<file path="src/rtl/booth_mult_seq_if.sv">
// Operand/result bundle between the operand source, the Booth multiplier and the result consumer.
// master drives the request side, slave is the multiplier.
interface booth_mult_seq_if #(
   parameter int WIDTH = 8
) ();
   logic                 start;
   logic                 signed_mode;
   logic [WIDTH-1:0]     multiplicand;
   logic [WIDTH-1:0]     multiplier;
   logic                 busy;
   logic                 done;
   logic [2*WIDTH-1:0]   product;

   modport master (
      output start, signed_mode, multiplicand, multiplier,
      input  busy, done, product
   );

   modport slave (
      input  start, signed_mode, multiplicand, multiplier,
      output busy, done, product
   );
endinterface

</file>
<file path="src/rtl/booth_mult_seq.sv">
// Sequential radix-2 Booth multiplier, signed/unsigned at runtime, busy/done handshake.
// BOOTH_FAST_EN merges add/sub and shift into one cycle per iteration (fixed latency).
module booth_mult_seq #(
   parameter int WIDTH = 8
) (
   input  logic              clock,
   input  logic              reset,
   booth_mult_seq_if.slave   bus
);
   localparam int E  = WIDTH + 1;
   localparam int K  = E;
   localparam int CW = $clog2(K + 1);
   localparam logic [CW-1:0] LAST = CW'(K - 1);

   typedef enum logic [2:0] {
      IDLE  = 3'd0,
      EVAL  = 3'd1,
      ADD   = 3'd2,
      SUB   = 3'd3,
      SHIFT = 3'd4
   } state_t;

   state_t               state_q;
   logic [E-1:0]         m_q, a_q, q_q;
   logic                 qm1_q;
   logic [CW-1:0]        cnt_q;
   logic                 busy_q, done_q;
   logic [2*WIDTH-1:0]   product_q;

   logic [E-1:0]         a_add, a_sub, a_sel, a_d, q_d;
   logic                 qm1_d;
   logic [2*WIDTH-1:0]   product_d;

   always_comb begin
      a_add = a_q + m_q;
      a_sub = a_q - m_q;
      a_sel = a_q;
`ifdef BOOTH_FAST_EN
      case ({q_q[0], qm1_q})
         2'b01:   a_sel = a_add;
         2'b10:   a_sel = a_sub;
         default: a_sel = a_q;
      endcase
`endif
      {a_d, q_d, qm1_d} = {a_sel[E-1], a_sel, q_q};
      // Extension bit of each operand makes the low 2*WIDTH bits correct in both modes.
      product_d = {a_d[WIDTH-2:0], q_d};
   end

   always_ff @(posedge clock or posedge reset) begin
      if (reset) begin
         state_q   <= IDLE;
         m_q       <= '0;
         a_q       <= '0;
         q_q       <= '0;
         qm1_q     <= 1'b0;
         cnt_q     <= '0;
         busy_q    <= 1'b0;
         done_q    <= 1'b0;
         product_q <= '0;
      end else begin
         done_q <= 1'b0;
         case (state_q)
            IDLE: begin
               if (bus.start) begin
                  m_q     <= bus.signed_mode ? {bus.multiplicand[WIDTH-1], bus.multiplicand}
                                             : {1'b0, bus.multiplicand};
                  q_q     <= bus.signed_mode ? {bus.multiplier[WIDTH-1], bus.multiplier}
                                             : {1'b0, bus.multiplier};
                  a_q     <= '0;
                  qm1_q   <= 1'b0;
                  cnt_q   <= '0;
                  busy_q  <= 1'b1;
                  state_q <= EVAL;
               end
            end
`ifdef BOOTH_FAST_EN
            EVAL: begin
`else
            EVAL: begin
               case ({q_q[0], qm1_q})
                  2'b01:   state_q <= ADD;
                  2'b10:   state_q <= SUB;
                  default: state_q <= SHIFT;
               endcase
            end
            ADD: begin
               a_q     <= a_add;
               state_q <= SHIFT;
            end
            SUB: begin
               a_q     <= a_sub;
               state_q <= SHIFT;
            end
            SHIFT: begin
`endif
               a_q   <= a_d;
               q_q   <= q_d;
               qm1_q <= qm1_d;
               cnt_q <= cnt_q + CW'(1);
               if (cnt_q == LAST) begin
                  product_q <= product_d;
                  done_q    <= 1'b1;
                  busy_q    <= 1'b0;
                  state_q   <= IDLE;
               end else begin
                  state_q   <= EVAL;
               end
            end
            default: state_q <= IDLE;
         endcase
      end
   end

   assign bus.busy    = busy_q;
   assign bus.done    = done_q;
   assign bus.product = product_q;
endmodule
</file>
<file path="src/flat_wrapper.sv">
// flat-port wrapper written by rule: the top's interface ports become plain ports
module booth_mult_seq_flat 
#(
   parameter int WIDTH = 8
)
  (clock, reset, bus_start, bus_signed_mode, bus_multiplicand, bus_multiplier, bus_busy, bus_done, bus_product);
  booth_mult_seq_if #(.WIDTH(WIDTH)) bus_i ();
  input  logic clock;
  input  logic reset;
  input wire logic [$bits(bus_i.start)-1:0] bus_start;
  input wire logic [$bits(bus_i.signed_mode)-1:0] bus_signed_mode;
  input wire logic [$bits(bus_i.multiplicand)-1:0] bus_multiplicand;
  input wire logic [$bits(bus_i.multiplier)-1:0] bus_multiplier;
  output wire logic [$bits(bus_i.busy)-1:0] bus_busy;
  output wire logic [$bits(bus_i.done)-1:0] bus_done;
  output wire logic [$bits(bus_i.product)-1:0] bus_product;
  assign bus_i.start = bus_start;
  assign bus_i.signed_mode = bus_signed_mode;
  assign bus_i.multiplicand = bus_multiplicand;
  assign bus_i.multiplier = bus_multiplier;
  assign bus_busy = bus_i.busy;
  assign bus_done = bus_i.done;
  assign bus_product = bus_i.product;
  booth_mult_seq #(.WIDTH(WIDTH)) u_core (.clock(clock), .reset(reset), .bus(bus_i));
endmodule
</file>
<file path="config.mk">
export PLATFORM = asap7
export DESIGN_NAME = booth_mult_seq_flat
export DESIGN_NICKNAME = d
export VERILOG_FILES = /design/src/rtl/booth_mult_seq_if.sv /design/src/rtl/booth_mult_seq.sv /design/src/flat_wrapper.sv
export SDC_FILE = /design/constraint.sdc
export NUM_CORES = 1
export LEC_CHECK = 0
export ABC_CLOCK_PERIOD_IN_PS = 815
export BUFFER_PORTS_ARGS = -buffer_cell BUFx2_ASAP7_75t_R
export CELL_PAD_IN_SITES_DETAIL_PLACEMENT = 0
export CELL_PAD_IN_SITES_GLOBAL_PLACEMENT = 1
export CORE_ASPECT_RATIO = 0.5
export CORE_MARGIN = 1.5
export CORE_UTILIZATION = 40
export CORNER = WC
export CTS_BUF_LIST = BUFx4_ASAP7_75t_R BUFx8_ASAP7_75t_R
export CTS_CLUSTER_DIAMETER = 5
export DETAILED_ROUTE_END_ITERATION = 6
export GPL_TIMING_DRIVEN = 0
export PLACE_DENSITY_LB_ADDON = 0.1
export REMOVE_ABC_BUFFERS = 1
export SYNTH_ARGS = -nofsm -noshare
export SYNTH_HDL_FRONTEND = slang
export SYNTH_SLANG_ARGS = --single-unit
</file>
<file path="constraint.sdc">
# times in ps, capacitances in fF
create_clock -name clock -period 815 [get_ports clock]
set_input_delay 0 -clock clock [delete_from_list [all_inputs] [get_ports clock]]
set_output_delay 0 -clock clock [all_outputs]
set_load 3 [all_outputs]
</file>
==> flow_summary_export.csv <==
group,metric,value,unit
outcome,outcome,"finished clean",
critical_path,path_class,"reg2reg",
cells_and_area,final_area,60.83,sq um
timing,period_needed,762.4,ps
floorplan,rows,29,
timing,worst_pin_slew,290.3,ps
critical_path,critical_path_buf_inv_count,2,
placement,io_buffers,37,
synthesis,yosysWarningCount,1,
pwr,leakagePower,0.6009,uW
flow_run,max-cap-violations,0,
detailed_routing,drc,0,
detailed_routing,dr.pass1.iters,3,
floorplan,core_area,124.7,sq um
cells_and_area,final_cell_mix,"87 x BUFx2, 53 x DFFASRHQNx1, 53 x TIEHIx1",
placement,dp_slack,9.093,ps
synthesis,async_reset_ff_frac,1.000,
cts,cts.path.max_buffers,2,
detailed_routing,m2_length,471,um
placement,dp_hpwl,794.8,um
floorplan,die-width,18.97,um
detailed_routing,wl_per_cell,1.957,um
synthesis,syn_area,51.02,sq um
critical_path,crit_top_cell,"FAx1",
detailed_routing,viasPerCell,6.937,
global_route,grt_usage,0.06270,
critical_path,cp.required,877,ps
critical_path,arrival,824,ps
detailed_routing,num_vias,3829,
cts,cts_tree,"done",
cts,cts_made_buffers,5,
synthesis,ys_ff_latch,53,
critical_path,cp-start-kind,"register",
detailed_routing,wl_m4,75,um
critical_path,crit_fanout,8,
global_route,grt_pass1_vias,3606,
synthesis,ys_seq_area_frac,0.3938,
timing,rsz0062_at_grt,"false",
hold_path,min_to,"u_core.q_q[8]",
critical_path,max_stage_delay,122,ps
timing,finalSetupViolCount,0,
synthesis,avgSynthCellArea,0.1394,sq um
detailed_routing,ant_nets,0,
timing,tns,0,ps
floorplan,initial_core_util,0.4090,
placement,placed_cell_area,56.48,sq um
floorplan,die_h,10.99,um
timing,fin_worst_skew,6.017,ps
floorplan,dieArea,208.4,sq um
cts,clkTransAtPathRegs,47,ps
critical_path,cp-end-kind,"register",
timing,maxSlewViolCount,0,
cells_and_area,fin_nets,516,
detailed_routing,routed_wl,1080,um
synthesis,synth_cell_types,46,
cells_and_area,insertedDiodeCount,0,
critical_path,r2r_slack,53,ps
cells_and_area,drive_above_1_share,0.4231,
cts,htreeDepth,2,
pwr,irDropWorstVdd,0.002114,V
cts,cts_resized,0,
floorplan,io_pins,38,
cts,clock_sinks,53,
global_route,grt_pass1_wl,1743,um
detailed_routing,initialDrtViolationCount,62,
cells_and_area,nFillCells,661,
timing,hold_viol,0,
critical_path,path_cells,"INVx2 > OR3x1 > AND2x2 > XNOR2x2 > FAx1 > INVx1 > FAx1 > OA211x2 > OR4x1 > AO31x2 > NAND3x1 > AND3x2",
critical_path,rr_worst_depth,12,
timing,min_period_over_period,0.9355,
hold_path,hold_path.class,"in2reg",
placement,finalWeightedCongestion,0.5568,
timing,slew_headroom,0.09284,
timing,fin_ws,52.60,ps
cts,root_buffer,"BUFx4",
cells_and_area,syn_to_final_growth,19.24,%
critical_path,r2r-end,"u_core.a_q[7]",
detailed_routing,wl_m3,511,um
critical_path,rr_startpoint,"u_core.state_q[2]",
cts,clk_latency,87,ps
hold_path,hp-start,"bus_multiplier[7]",
critical_path,critPathSlowestCell,"DFFASRHQNx1",
cells_and_area,postLayoutCoreUtil,0.4877,
timing,fmax,1312,MHz
global_route,grt_max_degree,23,
pwr,power_density,6232,nW/um^2
global_route,overflow,0,
critical_path,cp_top_family,"simple AND/OR/NAND/NOR gates",
synthesis,syn_inst,366,
cells_and_area,final_common_cell,"BUFx2",
synthesis,synth_top_flop_cell,"DFFASRHQNx1",
hold_path,min_path_cells,4,
==> worst max path at each step <==
| stage | startpoint | to | slack [ps] | depth (start not counted) |
|---|---|---|---|---|
| after detailed placement | u_core.state_q[2] | u_core.a_q[7] | 9 | 12 |
| after floorplan | u_core.state_q[2] | u_core.a_q[7] | 81 | 12 |
| after global routing | u_core.state_q[2] | u_core.a_q[7] | 32 | 12 |
| after global placement | u_core.state_q[2] | u_core.a_q[7] | 15 | 12 |
| after CTS | u_core.state_q[2] | u_core.a_q[7] | 1 | 12 |
| final | u_core.state_q[2] | u_core.a_q[7] | 53 | 12 |
==> cell families (layout without fill, tap and decap cells) <==
family / after synthesis / count (layout) / share of synthesized area
AO/OA/AOI/OAI: 126 / 126 / 0.2804
XOR/XNOR: 17 / 17 / 0.05402
adder cells (fa/ha/maj): 2 / 2 / 0.008002
buffers and inverters: 67 / 143 / 0.07574
flip-flops: 53 / 53 / 0.3938
other: 1 / 53 / 0.0008574
AND/OR/NAND/NOR: 100 / 100 / 0.1872
==> tightest hold or removal path, stage by stage <==
cell    delay, ps
BUFx2          24
BUFx2          30
AO32x1         34
OA21x2         35
==> per-layer routing <==
layer | share of wire | GRT usage
M7 | 0 | 0
M6 | 0 | 0
M5 | 0.019 | 0.01074
M4 | 0.069 | 0.01992
M3 | 0.47 | 0.1221
M2 | 0.44 | 0.1514
==> report_power, final <==
part / total (uW) / switching, uW / internal (uW)
clock network: 30.5 / 20.6 / 9.97
logic: 233 / 109 / 124
registers: 115 / 31.6 / 83.4
==> state kept, by name (all words and copies together), names as in the netlist <==
signal,count
u_core.bus.product,16
u_core.a_q,9
u_core.m_q,9
u_core.q_q,9
u_core.cnt_q,4
u_core.state_q,3
u_core.bus.busy,1
u_core.bus.done,1
u_core.qm1_q,1
==> synth_stat cells, drive strengths merged, types with 2 or more instances <==
library cell  count  share of area
OR3               5         0.0086
OR4               4         0.0080
OAI21             5          0.011
OR2               4         0.0069
NOR3              2         0.0063
AND4             10          0.021
AOI21            17          0.039
BUF              20          0.034
OA31              2         0.0086
XOR2              3         0.0094
AO21             27          0.047
AND3             10          0.018
FA                2         0.0080
AND2             19          0.033
OA33              2         0.0057
NAND3             2         0.0063
NAND2            33          0.057
AO222             3          0.010
OA21             40          0.080
OA211            10          0.023
NOR2              9          0.015
AO31              2         0.0091
INV              47          0.041
AO32             10          0.023
DFFASRHQN        53           0.39
AO221             3         0.0089
XNOR2            14          0.045
==> cell type report <==
type                       count  area, sq um  area share
multi-input combinational    245        27.02      0.4442
sequential                    53        20.09      0.3303
timing repair buffer          89        6.867      0.1129
tie                           53        2.318     0.03811
inverter                      47        2.143     0.03523
tap                           58        1.691     0.02780
clock buffer                   5       0.5103    0.008389
clock inverter                 2       0.1895    0.003116
==> metrics by stage <==
step	power (uW)	std cells	hold slack (ps)
after floorplan	309.6	398	8.709
after global placement	337.7	493	40.02
after detailed placement	340.7	495	23.33
after CTS	379.3	550	0.3872
after global routing	395.3	552	0.2326
final	379.1	552	4.416
==> repair_timing <==
action	CTS	global route
endpoints found under the hold margin	51	0
hold buffers	48	0
endpoints found under the setup margin	0	2
setup buffers	0	2
Note: power is estimated with default switching activity, not from simulation.
